==> config.mk <==
export PLATFORM = ihp-sg13g2
export DESIGN_NAME = axi4l_uart_regs_flat
export DESIGN_NICKNAME = d
export VERILOG_FILES = /design/src/rtl/axi4l_uart_regs_if.sv /design/src/rtl/axi4l_uart_regs.sv /design/src/flat_wrapper.sv
export SDC_FILE = /design/constraint.sdc
export NUM_CORES = 1
export LEC_CHECK = 0
export ABC_AREA = 1
export BUFFER_PORTS_ARGS = -buffer_cell sg13g2_buf_1
export CORE_MARGIN = 20
export CORE_UTILIZATION = 30
export DETAILED_ROUTE_END_ITERATION = 8
export PLACE_DENSITY = 0.6
export REMOVE_ABC_BUFFERS = 1
export SKIP_CTS_REPAIR_TIMING = 1
export SLEW_MARGIN = 20
export SYNTH_ARGS = -nofsm -noshare
export SYNTH_HDL_FRONTEND = slang
export SYNTH_SLANG_ARGS = --single-unit
==> constraint.sdc <==
create_clock -name clk -period 1.5 [get_ports clk]
set_input_delay 0.3 -clock clk [delete_from_list [all_inputs] [get_ports clk]]
set_output_delay 0.3 -clock clk [all_outputs]
set_load 0.005 [all_outputs]
==> src/rtl/axi4l_uart_regs_if.sv <==
// AXI4-Lite bus bundle between an initiator (master) and the UART register block (slave).
interface axi4l_uart_regs_if #(
    parameter int AW = 32,
    parameter int DW = 32
);
    logic [AW-1:0]   awaddr;
    logic            awvalid;
    logic            awready;
    logic [DW-1:0]   wdata;
    logic [DW/8-1:0] wstrb;
    logic            wvalid;
    logic            wready;
    logic [1:0]      bresp;
    logic            bvalid;
    logic            bready;
    logic [AW-1:0]   araddr;
    logic            arvalid;
    logic            arready;
    logic [DW-1:0]   rdata;
    logic [1:0]      rresp;
    logic            rvalid;
    logic            rready;

    modport slave (
        input  awaddr, awvalid, wdata, wstrb, wvalid, bready, araddr, arvalid, rready,
        output awready, wready, bresp, bvalid, arready, rdata, rresp, rvalid
    );

    modport master (
        output awaddr, awvalid, wdata, wstrb, wvalid, bready, araddr, arvalid, rready,
        input  awready, wready, bresp, bvalid, arready, rdata, rresp, rvalid
    );
endinterface

==> src/rtl/axi4l_uart_regs.sv <==
// AXI4-Lite responder exposing TX_DATA/RX_DATA/STATUS/CTRL of a UART core in a 16-byte window.
// Write and read channels run independent two-state FSMs with one outstanding transaction each.
module axi4l_uart_regs #(
    parameter int                        AXI_ADDR_WIDTH = 32,
    parameter int                        AXI_DATA_WIDTH = 32,
    parameter logic [AXI_ADDR_WIDTH-1:0] BASE_ADDR      = 32'h8000_0000
) (
    input  logic                      clk,
    input  logic                      rst,
    axi4l_uart_regs_if.slave          s,
    output logic [7:0]                tx_data,
    output logic                      tx_valid,
    input  logic                      tx_ready,
    input  logic [7:0]                rx_data,
    input  logic                      rx_valid,
    output logic                      rx_ready,
    output logic [AXI_DATA_WIDTH-1:0] ctrl
);
    localparam int AW = AXI_ADDR_WIDTH;
    localparam int DW = AXI_DATA_WIDTH;
    localparam int NB = DW / 8;

    localparam logic [1:0] RESP_OKAY   = 2'b00;
    localparam logic [1:0] RESP_SLVERR = 2'b10;
    localparam logic [1:0] REG_TX      = 2'd0;
    localparam logic [1:0] REG_RX      = 2'd1;
    localparam logic [1:0] REG_STATUS  = 2'd2;
    localparam logic [1:0] REG_CTRL    = 2'd3;

    // {hit, register index}; the subtraction wraps so addresses below the base miss too
    function automatic logic [2:0] decode(input logic [AW-1:0] addr);
        logic [AW-1:0] off;
        off = addr - BASE_ADDR;
        return {off < AW'(16), off[3:2]};
    endfunction

    typedef enum logic {W_IDLE, W_RESP} wr_state_t;
    typedef enum logic {R_IDLE, R_DATA} rd_state_t;

    wr_state_t             wr_state_q;
    logic                  awready_q, wready_q, aw_have_q, w_have_q, bvalid_q;
    logic [1:0]            bresp_q;
    logic [AW-1:0]         awaddr_q;
    logic [DW-1:0]         wdata_q;
    logic [NB-1:0]         wstrb_q;
    logic                  tx_valid_q;
    logic [7:0]            tx_data_q;
    logic [NB-1:0][7:0]    ctrl_q;

    rd_state_t             rd_state_q;
    logic                  arready_q, rvalid_q;
    logic [1:0]            rresp_q;
    logic [DW-1:0]         rdata_q;

    logic                  aw_hs, w_hs, wr_commit, tx_free, tx_push, ctrl_we, wr_err;
    logic [AW-1:0]         wr_addr;
    logic [DW-1:0]         wr_data;
    logic [NB-1:0]         wr_strb;
    logic [2:0]            wr_dec;

    logic                  ar_hs;
    logic [2:0]            rd_dec;
    logic [DW-1:0]         rd_mux;
    logic [1:0]            rd_resp_mux;

    // Address and data may arrive in either order; the latched copy wins once held
    assign aw_hs     = s.awvalid & awready_q;
    assign w_hs      = s.wvalid & wready_q;
    assign wr_addr   = aw_have_q ? awaddr_q : s.awaddr;
    assign wr_data   = w_have_q ? wdata_q : s.wdata;
    assign wr_strb   = w_have_q ? wstrb_q : s.wstrb;
    assign wr_commit = (wr_state_q == W_IDLE) & (aw_have_q | aw_hs) & (w_have_q | w_hs);
    assign wr_dec    = decode(wr_addr);

    // The holding register counts as free if it is draining in this very cycle
    assign tx_free = ~tx_valid_q | tx_ready;
    assign tx_push = wr_commit & wr_dec[2] & (wr_dec[1:0] == REG_TX) & wr_strb[0] & tx_free;
    assign ctrl_we = wr_commit & wr_dec[2] & (wr_dec[1:0] == REG_CTRL);
    assign wr_err  = ~wr_dec[2]
                   | (wr_dec[1:0] == REG_RX)
                   | (wr_dec[1:0] == REG_STATUS)
                   | ((wr_dec[1:0] == REG_TX) & wr_strb[0] & ~tx_free);

    always_ff @(posedge clk) begin
        if (rst) begin
            wr_state_q <= W_IDLE;
            awready_q  <= 1'b0;
            wready_q   <= 1'b0;
            aw_have_q  <= 1'b0;
            w_have_q   <= 1'b0;
            bvalid_q   <= 1'b0;
            bresp_q    <= RESP_OKAY;
            awaddr_q   <= '0;
            wdata_q    <= '0;
            wstrb_q    <= '0;
            tx_valid_q <= 1'b0;
            tx_data_q  <= 8'h00;
        end else begin
            if (tx_push) begin
                tx_valid_q <= 1'b1;
                tx_data_q  <= wr_data[7:0];
            end else if (tx_valid_q && tx_ready) begin
                tx_valid_q <= 1'b0;
            end

            case (wr_state_q)
                W_IDLE: begin
                    if (wr_commit) begin
                        wr_state_q <= W_RESP;
                        bvalid_q   <= 1'b1;
                        bresp_q    <= wr_err ? RESP_SLVERR : RESP_OKAY;
                        awready_q  <= 1'b0;
                        wready_q   <= 1'b0;
                        aw_have_q  <= 1'b0;
                        w_have_q   <= 1'b0;
                    end else begin
                        if (aw_hs) begin
                            awaddr_q  <= s.awaddr;
                            aw_have_q <= 1'b1;
                            awready_q <= 1'b0;
                        end else begin
                            awready_q <= ~aw_have_q;
                        end
                        if (w_hs) begin
                            wdata_q  <= s.wdata;
                            wstrb_q  <= s.wstrb;
                            w_have_q <= 1'b1;
                            wready_q <= 1'b0;
                        end else begin
                            wready_q <= ~w_have_q;
                        end
                    end
                end
                W_RESP: begin
                    if (s.bready) begin
                        wr_state_q <= W_IDLE;
                        bvalid_q   <= 1'b0;
                        awready_q  <= 1'b1;
                        wready_q   <= 1'b1;
                    end
                end
            endcase
        end
    end

    for (genvar gi = 0; gi < NB; gi++) begin : g_ctrl
        always_ff @(posedge clk) begin
            if (rst) begin
                ctrl_q[gi] <= 8'h00;
            end else if (ctrl_we && wr_strb[gi]) begin
                ctrl_q[gi] <= wr_data[gi*8 +: 8];
            end
        end
    end

    assign ar_hs  = s.arvalid & arready_q;
    assign rd_dec = decode(s.araddr);

    // Reads sample current register state, so a same-cycle write is not yet visible
    always_comb begin
        rd_mux      = '0;
        rd_resp_mux = RESP_OKAY;
        if (!rd_dec[2]) begin
            rd_resp_mux = RESP_SLVERR;
        end else begin
            case (rd_dec[1:0])
                REG_TX:     rd_resp_mux = RESP_SLVERR;
                REG_RX:     rd_mux[7:0] = rx_valid ? rx_data : 8'h00;
                REG_STATUS: rd_mux[1:0] = {rx_valid, tx_valid_q};
                default:    rd_mux      = ctrl_q;
            endcase
        end
    end

    assign rx_ready = ar_hs & rd_dec[2] & (rd_dec[1:0] == REG_RX) & rx_valid & ~rst;

    always_ff @(posedge clk) begin
        if (rst) begin
            rd_state_q <= R_IDLE;
            arready_q  <= 1'b0;
            rvalid_q   <= 1'b0;
            rresp_q    <= RESP_OKAY;
            rdata_q    <= '0;
        end else begin
            case (rd_state_q)
                R_IDLE: begin
                    if (ar_hs) begin
                        rd_state_q <= R_DATA;
                        arready_q  <= 1'b0;
                        rvalid_q   <= 1'b1;
                        rdata_q    <= rd_mux;
                        rresp_q    <= rd_resp_mux;
                    end else begin
                        arready_q <= 1'b1;
                    end
                end
                R_DATA: begin
                    if (s.rready) begin
                        rd_state_q <= R_IDLE;
                        rvalid_q   <= 1'b0;
                        arready_q  <= 1'b1;
                    end
                end
            endcase
        end
    end

    assign s.awready = awready_q;
    assign s.wready  = wready_q;
    assign s.bvalid  = bvalid_q;
    assign s.bresp   = bresp_q;
    assign s.arready = arready_q;
    assign s.rvalid  = rvalid_q;
    assign s.rresp   = rresp_q;
    assign s.rdata   = rdata_q;
    assign tx_valid  = tx_valid_q;
    assign tx_data   = tx_data_q;
    assign ctrl      = ctrl_q;
endmodule
==> src/flat_wrapper.sv <==
// flat-port wrapper written by rule: the top's interface ports become plain ports
module axi4l_uart_regs_flat 
#(
    parameter int                        AXI_ADDR_WIDTH = 32,
    parameter int                        AXI_DATA_WIDTH = 32,
    parameter logic [AXI_ADDR_WIDTH-1:0] BASE_ADDR      = 32'h8000_0000
)
  (clk, rst, tx_data, tx_valid, tx_ready, rx_data, rx_valid, rx_ready, ctrl, s_awaddr, s_awvalid, s_wdata, s_wstrb, s_wvalid, s_bready, s_araddr, s_arvalid, s_rready, s_awready, s_wready, s_bresp, s_bvalid, s_arready, s_rdata, s_rresp, s_rvalid);
  axi4l_uart_regs_if s_i ();
  input  logic clk;
  input  logic rst;
  output logic [7:0] tx_data;
  output logic tx_valid;
  input  logic tx_ready;
  input  logic [7:0] rx_data;
  input  logic rx_valid;
  output logic rx_ready;
  output logic [AXI_DATA_WIDTH-1:0] ctrl;
  input wire logic [$bits(s_i.awaddr)-1:0] s_awaddr;
  input wire logic [$bits(s_i.awvalid)-1:0] s_awvalid;
  input wire logic [$bits(s_i.wdata)-1:0] s_wdata;
  input wire logic [$bits(s_i.wstrb)-1:0] s_wstrb;
  input wire logic [$bits(s_i.wvalid)-1:0] s_wvalid;
  input wire logic [$bits(s_i.bready)-1:0] s_bready;
  input wire logic [$bits(s_i.araddr)-1:0] s_araddr;
  input wire logic [$bits(s_i.arvalid)-1:0] s_arvalid;
  input wire logic [$bits(s_i.rready)-1:0] s_rready;
  output wire logic [$bits(s_i.awready)-1:0] s_awready;
  output wire logic [$bits(s_i.wready)-1:0] s_wready;
  output wire logic [$bits(s_i.bresp)-1:0] s_bresp;
  output wire logic [$bits(s_i.bvalid)-1:0] s_bvalid;
  output wire logic [$bits(s_i.arready)-1:0] s_arready;
  output wire logic [$bits(s_i.rdata)-1:0] s_rdata;
  output wire logic [$bits(s_i.rresp)-1:0] s_rresp;
  output wire logic [$bits(s_i.rvalid)-1:0] s_rvalid;
  assign s_i.awaddr = s_awaddr;
  assign s_i.awvalid = s_awvalid;
  assign s_i.wdata = s_wdata;
  assign s_i.wstrb = s_wstrb;
  assign s_i.wvalid = s_wvalid;
  assign s_i.bready = s_bready;
  assign s_i.araddr = s_araddr;
  assign s_i.arvalid = s_arvalid;
  assign s_i.rready = s_rready;
  assign s_awready = s_i.awready;
  assign s_wready = s_i.wready;
  assign s_bresp = s_i.bresp;
  assign s_bvalid = s_i.bvalid;
  assign s_arready = s_i.arready;
  assign s_rdata = s_i.rdata;
  assign s_rresp = s_i.rresp;
  assign s_rvalid = s_i.rvalid;
  axi4l_uart_regs #(.AXI_ADDR_WIDTH(AXI_ADDR_WIDTH), .AXI_DATA_WIDTH(AXI_DATA_WIDTH), .BASE_ADDR(BASE_ADDR)) u_core (.clk(clk), .rst(rst), .s(s_i), .tx_data(tx_data), .tx_valid(tx_valid), .tx_ready(tx_ready), .rx_data(rx_data), .rx_valid(rx_valid), .rx_ready(rx_ready), .ctrl(ctrl));
endmodule
==> summary.md, run 1 <==
| Metric | Value |
|---|---|
| Status | finished with violations |
| Failing checks | fanout limit |
| Post-Layout Cell Count | 1427 |
| Cell count after synthesis | 961 |
| R2r setup slk | 0.14 ns |
| Yosys warning total | 1 |
| DIE HEIGHT | 256 um |
| Sequential share of power | 0.517 |
| WL Metal3 | ~14000 um |
| Critical Path Start Type | input port |
| TritonCTS buffer count | 49 |
| Mapped Avg Cell Area | 14.5 um2 |
| Worst-margin pin slew | 0.326 ns |
| Final Cycle Share | 0.943 |
| Min cycle time layout | between 1 and 1.5 ns |
| # fillers | 2899 |
| Worst Skew | 0.0150 ns |
| Sum of negative setup slack | 0 ns |
| CTS max path bufs | 3 |
| H-tree levels | 5 |
| Vias in the first global route | about 7300 |
| DR vias | 7148 |
| Reg2Reg Depth | 9 |
| Port bufs | 193 |
| Worst setup path endpoint | rx_ready |
| Final ANT Viol Nets | 0 |
| Initial Util | 0.306 |
| Sw Share | 0.177 |
| Sequential area share after synthesis | 0.527 |
| Root Buffer | buf_8 |
| CTS tree | built |
| Clk network pwr share | 0.412 |
| Reg area | 7350 um2 |
| Max_cap viols | 0 |
| Final setup fails | 0 |
| Psw | 1.98 mW |
| Required @ worst endpoint | 1.20 ns |
| Logic pwr share | 0.072 |
| Starting DRT DRC Count | 230 |
| Io pins | 200 |
| Worst reg2reg endpoint | u_core.ctrl[21] |
| WL/cell | about 23 um |
| Count leader, synth | nand2_1 |
| Metal4 wire length | 652 um |
| Pint | 9.20 mW |
| Min-delay worst type | in -> reg |
| CP Capture Type | primary output |
| Final Slew Violations | 0 |
| Worst-path clk slew | 0.02 ns |
| # nets final | 1536 |
| RSZ-0062 raised after global routing | no |
| Pleak | 1760 nW |
| Clk Latency, worst-skew pair | between 0.3 and 0.4 ns |
| Ranking of synthesized cells by area | dfrbpq_1, o21ai_1, nand2_1, a21oi_1, inv_1 |
| Tap Count | 0 |
| Most frequent cells after synthesis | nand2_1, dfrbpq_1, o21ai_1 |
| First-pass GRT wire length | between 40000 and 50000 um |
| Mapped Area | between 10000 and 15000 um2 |
| Die area | approximately 65000 um2 |
| Power density cells | 600 nW/um2 |
| R2r startpoint | u_core.aw_have_q |
| Placeable core area | 45500 um2 |
| FP Rows | 56 |
| Share of cells above drive strength 1 | 0.0736 |
| TritonRoute pass-1 iters | 4 |
| Largest net degree at the start of global routing | 17 |
| Synth top area share | 0.527 |
| Crit path from | s_araddr[11] |
| Gr usage total | 0.0665 |
| Placed Cells | 1365 |
| Clock Sinks | 150 |
| F_max | 707 MHz |
| Pwr Total | 11.2 mW |
| WHS | 0.109 ns |
| Peak VDD IR | 11.2 mV |
| Final Hold Vio Count | 0 |
| Number of distinct library cells after synthesis | 28 |
| WP data arrival | roughly 1.1 ns |
| Diodes inserted | 0 |
| Via density | approximately 5.0 |
| Worst-path maximum fanout | 5 |
| Metal2 Wirelength | 17400 um |
| DRC viols | 0 |
| GRT overflow | 0 |
| HPWL Detailed | 26100 um |
| Layout area overhead | 33.7% |
| Kind of critical path | in -> out |
| Max-fanout violation count | 1 |
| GP Congestion | 0.572 |
| Synth area leader | dfrbpq_1 |
| Max_slew headroom | 0.870 |
| Initial antenna violation count | 0 |
| Multi-input logic area | 5320 um2 |
| Post-Route WL | 32300 um |
| Post-synth top flop | dfrbpq_1 |
| Die X | 256 um |
| Post-synthesis register bit count | 150 |
-- power groups by stage --
stage | logic [mW] | registers, mW | clock network, mW
after floorplan | 0.457 | 5.83 | 0
after global placement | 0.783 | 5.82 | 0
after detailed placement | 0.801 | 5.83 | 0
after CTS | 0.805 | 5.78 | 4.69
after global routing | 0.923 | 5.79 | 4.90
final | 0.802 | 5.78 | 4.60
-- area by class of cell --
cell class	count	share of cell area
inverter	123	0.0368
clock buffer	49	0.0807
multi-input combinational	623	0.285
tie	152	0.0592
sequential	150	0.394
clock inverter	10	0.00292
timing repair buffer	320	0.141
-- metrics by stage --
| step | utilization | instance area (um2) | worst slack, ns |
|---|---|---|---|
| global route | 0.409 | 18600 | 0.0121 |
| global placement | 0.374 | 17000 | 0.0126 |
| finish | 0.409 | 18600 | 0.0861 |
| floorplan | - | 14500 | -0.767 |
| detailed placement | 0.375 | 17100 | -0.00538 |
| CTS | 0.409 | 18600 | 0.0397 |
-- critical path, stage by stage --
cell      delay [ns]
buf_1           0.05
nor2_1          0.07
nand3b_1        0.09
nor2_1          0.08
nand3_1         0.10
nor2b_2         0.12
nand2_2         0.09
nor4_1          0.11
buf_1           0.11
-- layout by cell type, fill, tap and decap left out, types with 7 or more instances in the layout --
cell and count:
nand3_1 42, a21oi_1 111, buf_4 7, tiehi 150
nand2_1 170, nor3_1 13, buf_2 11, nor2b_2 9
nor2_1 68, dfrbpq_1 150, nor2b_1 40, nand2b_1 9
buf_8 47, o21ai_1 140, buf_16 16, buf_1 288
inv_1 128
-- logic make-up after synthesis --
family	Yosys count	synth area share
simple gates	370	0.216
flops	150	0.527
other cells	2	0.00104
compound gates	253	0.165
buf+inv	186	0.0906
-- worst min-delay path by stage --
stage	depth (start not counted)	start	slack, ns	end
4_1_cts	3	rx_data[2]	0.08	u_core.s.rdata[2]
3_3_place_gp	2	u_core.wstrb_q[0]	0.27	u_core.wstrb_q[0]
3_5_place_dp	2	u_core.awaddr_q[16]	0.28	u_core.awaddr_q[16]
6_report	3	rx_data[2]	0.11	u_core.s.rdata[2]
2_1_floorplan	2	u_core.wstrb_q[0]	0.27	u_core.wstrb_q[0]
5_1_grt	3	rx_data[2]	0.05	u_core.s.rdata[2]
-- metal layers --
layer | track usage | part of all wire | up-vias
Metal1 | - | - | 3972
Metal2 | 0.167 | 0.54 | 3099
Metal3 | 0.104 | 0.44 | 77
Metal4 | 0.00180 | 0.020 | 0
Metal5 | 0 | 0 | -
-- state kept, by name (all words and copies together), names as in the netlist, 4 cells and up --
name             count
u_core.awaddr_q     30
u_core.s.rdata      32
u_core.wstrb_q       4
u_core.wdata_q      32
u_core.ctrl         32
u_core.tx_data       8
(Power assumes the default switching activity.)
==> run 2: changes to the inputs <==
CORE_MARGIN = default   (was 20)
MAX_ROUTING_LAYER = Metal4   (was default)
==> summary.md, run 2 (synthesized netlist as in run 1, its figures left out) <==
| Metric | Value |
|---|---|
| Post-Route WL | 32200 um |
| H-tree levels | 5 |
| Peak VDD IR | 9.91 mV |
| R2r startpoint | u_core.aw_have_q |
| Gr usage total | 0.0929 |
| Commonest non-fill, non-tap cell in the layout | buf_1 |
| Reg2Reg Depth | 13 |
| Vias in the first global route | around 7400 |
| # nets final | 1543 |
| F_max | 738 MHz |
| Psw | 2.01 mW |
| Final ANT Viol Nets | 0 |
| Metal2 Wirelength | 17400 um |
| Tap Count | 0 |
| RSZ-0062 raised after global routing | no |
| Via density | 5.00 |
| Initial antenna violation count | 0 |
| Starting DRT DRC Count | between 200 and 300 |
| Min-delay worst type | in -> reg |
| Finished Core Util | 0.409 |
| Layout area overhead | 33.7% |
| FP Rows | 56 |
| Crit path from | s_araddr[30] |
| Highest-count cells in the layout ignoring fill and taps | buf_1, nand2_1, dfrbpq_1, tiehi, o21ai_1 |
| Worst Setup Slack, final | between 0.1 and 0.15 ns |
| WL Metal3 | around 14000 um |
| GRT overflow | 0 |
| Pint | a little over 9 mW |
| Initial Util | 0.306 |
| Root Buffer | buf_8 |
| Max-fanout violation count | 1 |
| Status | finished with violations |
| Worst-path maximum fanout | 3 |
| Port bufs | 193 |
| DIE HEIGHT | 251 um |
| Sequential share of power | 0.516 |
| WL/cell | 22.4 um |
| TritonRoute pass-1 iters | 4 |
| Power density cells | between 600 and 700 nW/um2 |
| CTS tree | built |
| Place WS | -0.0425 ns |
| Worst-path clk slew | roughly 0.020 ns |
| CP Capture Type | primary output |
| Placed inst area | roughly 17000 um2 |
| Required @ worst endpoint | 1.20 ns |
| Diodes inserted | 0 |
| Failing checks | fanout limit |
| Worst setup path endpoint | rx_ready |
| Clock Sinks | 150 |
| DR vias | 7166 |
| Final Hold Vio Count | 0 |
| Worst Skew | 0.0130 ns |
| HPWL Detailed | 25800 um |
| Placeable core area | 45500 um2 |
| GP Congestion | 0.621 |
| Worst reg2reg endpoint | u_core.tx_data[4] |
| Final Slew Violations | 0 |
| Clk Latency, worst-skew pair | 0.38 ns |
| Final setup fails | 0 |
| Max_cap viols | 0 |
| Min cycle time layout | 1.36 ns |
| Largest net degree at the start of global routing | 17 |
| Metal4 wire length | 530 um |
| Hold path depth | 3 |
| Io pins | 200 |
| Max_slew headroom | 0.880 |
| Sw Share | 0.179 |
| CTS max path bufs | 3 |
| Clk network pwr share | 0.413 |
| R2r setup slk | 0.16 ns |
| Kind of critical path | in -> out |
| Pleak | roughly 1800 nW |
| TritonCTS buffer count | 49 |
| Share of cells above drive strength 1 | 0.0704 |
| WP data arrival | 1.06 ns |
| Die area | 62800 um2 |
| Final Cycle Share | 0.903 |
| Post-route cell area | 18600 um2 |
| Critical Path Start Type | input port |
| Die X | 251 um |
| DRC viols | 0 |
| Worst-margin pin slew | 0.300 ns |
| First-pass GRT wire length | 48600 um |
| Logic pwr share | 0.071 |
==> run 2: cell types whose count changed in the layout (fill, tap and decap cells not counted), sizes merged <==
cell / before / now
buf: 369 / 376
==> run 2: layout make-up <==
cell class | instances | area (um2)
clock buffers | 49 | 1500
clock inverters | 10 | 54.4
fillers | 2904 | 26900
inverters | 123 | 686
multi-input cells | 623 | 5320
flip-flops and latches | 150 | 7350
tie cells | 152 | 1100
repair buffers | 327 | 2620
==> run 2: power groups by stage <==
| stage | clock network [mW] | logic, mW | registers [mW] |
|---|---|---|---|
| floorplan | 0 | 0.457 | 5.83 |
| global placement | 0 | 0.773 | 5.82 |
| global route | 4.90 | 0.909 | 5.79 |
| CTS | 4.71 | 0.793 | 5.78 |
| detailed placement | 0 | 0.789 | 5.83 |
| finish | 4.63 | 0.792 | 5.78 |
==> run 2: worst min path at each step <==
stage | start | endpoint | slack, ns
global placement | u_core.awaddr_q[21] | u_core.awaddr_q[21] | 0.28
detailed placement | u_core.awaddr_q[25] | u_core.awaddr_q[25] | 0.28
finish | rx_data[7] | u_core.s.rdata[7] | 0.12
global route | rx_data[7] | u_core.s.rdata[7] | 0.09
CTS | rx_data[7] | u_core.s.rdata[7] | 0.07
floorplan | u_core.wstrb_q[0] | u_core.wstrb_q[0] | 0.27
==> run 2: per-stage QoR <==
| step | hold WS, ns | instances | setup TNS, ns | power [mW] |
|---|---|---|---|---|
| final | 0.121 | 1434 | 0 | 11.2 |
| after global routing | 0.0917 | 1434 | 0 | 11.6 |
| after CTS | 0.0730 | 1432 | 0 | 11.3 |
| after detailed placement | 0.279 | 1373 | -0.652 | 6.61 |
| after global placement | 0.276 | 1373 | -0.209 | 6.59 |
| after floorplan | 0.267 | 1048 | -73.84 | 6.28 |
==> run 2: per-layer routing <==
layer	track usage	part of all wire
Metal4	0	0.016
Metal5	-	0
Metal2	0.167	0.54
Metal3	0.108	0.44
==> run 2: critical path: stages <==
cell	delay [ns]
buf_1	0.06
nor2_1	0.07
nand2_1	0.06
nor3_1	0.11
nor2b_2	0.16
nand2_2	0.07
nor4_1	0.11
buf_1	0.12
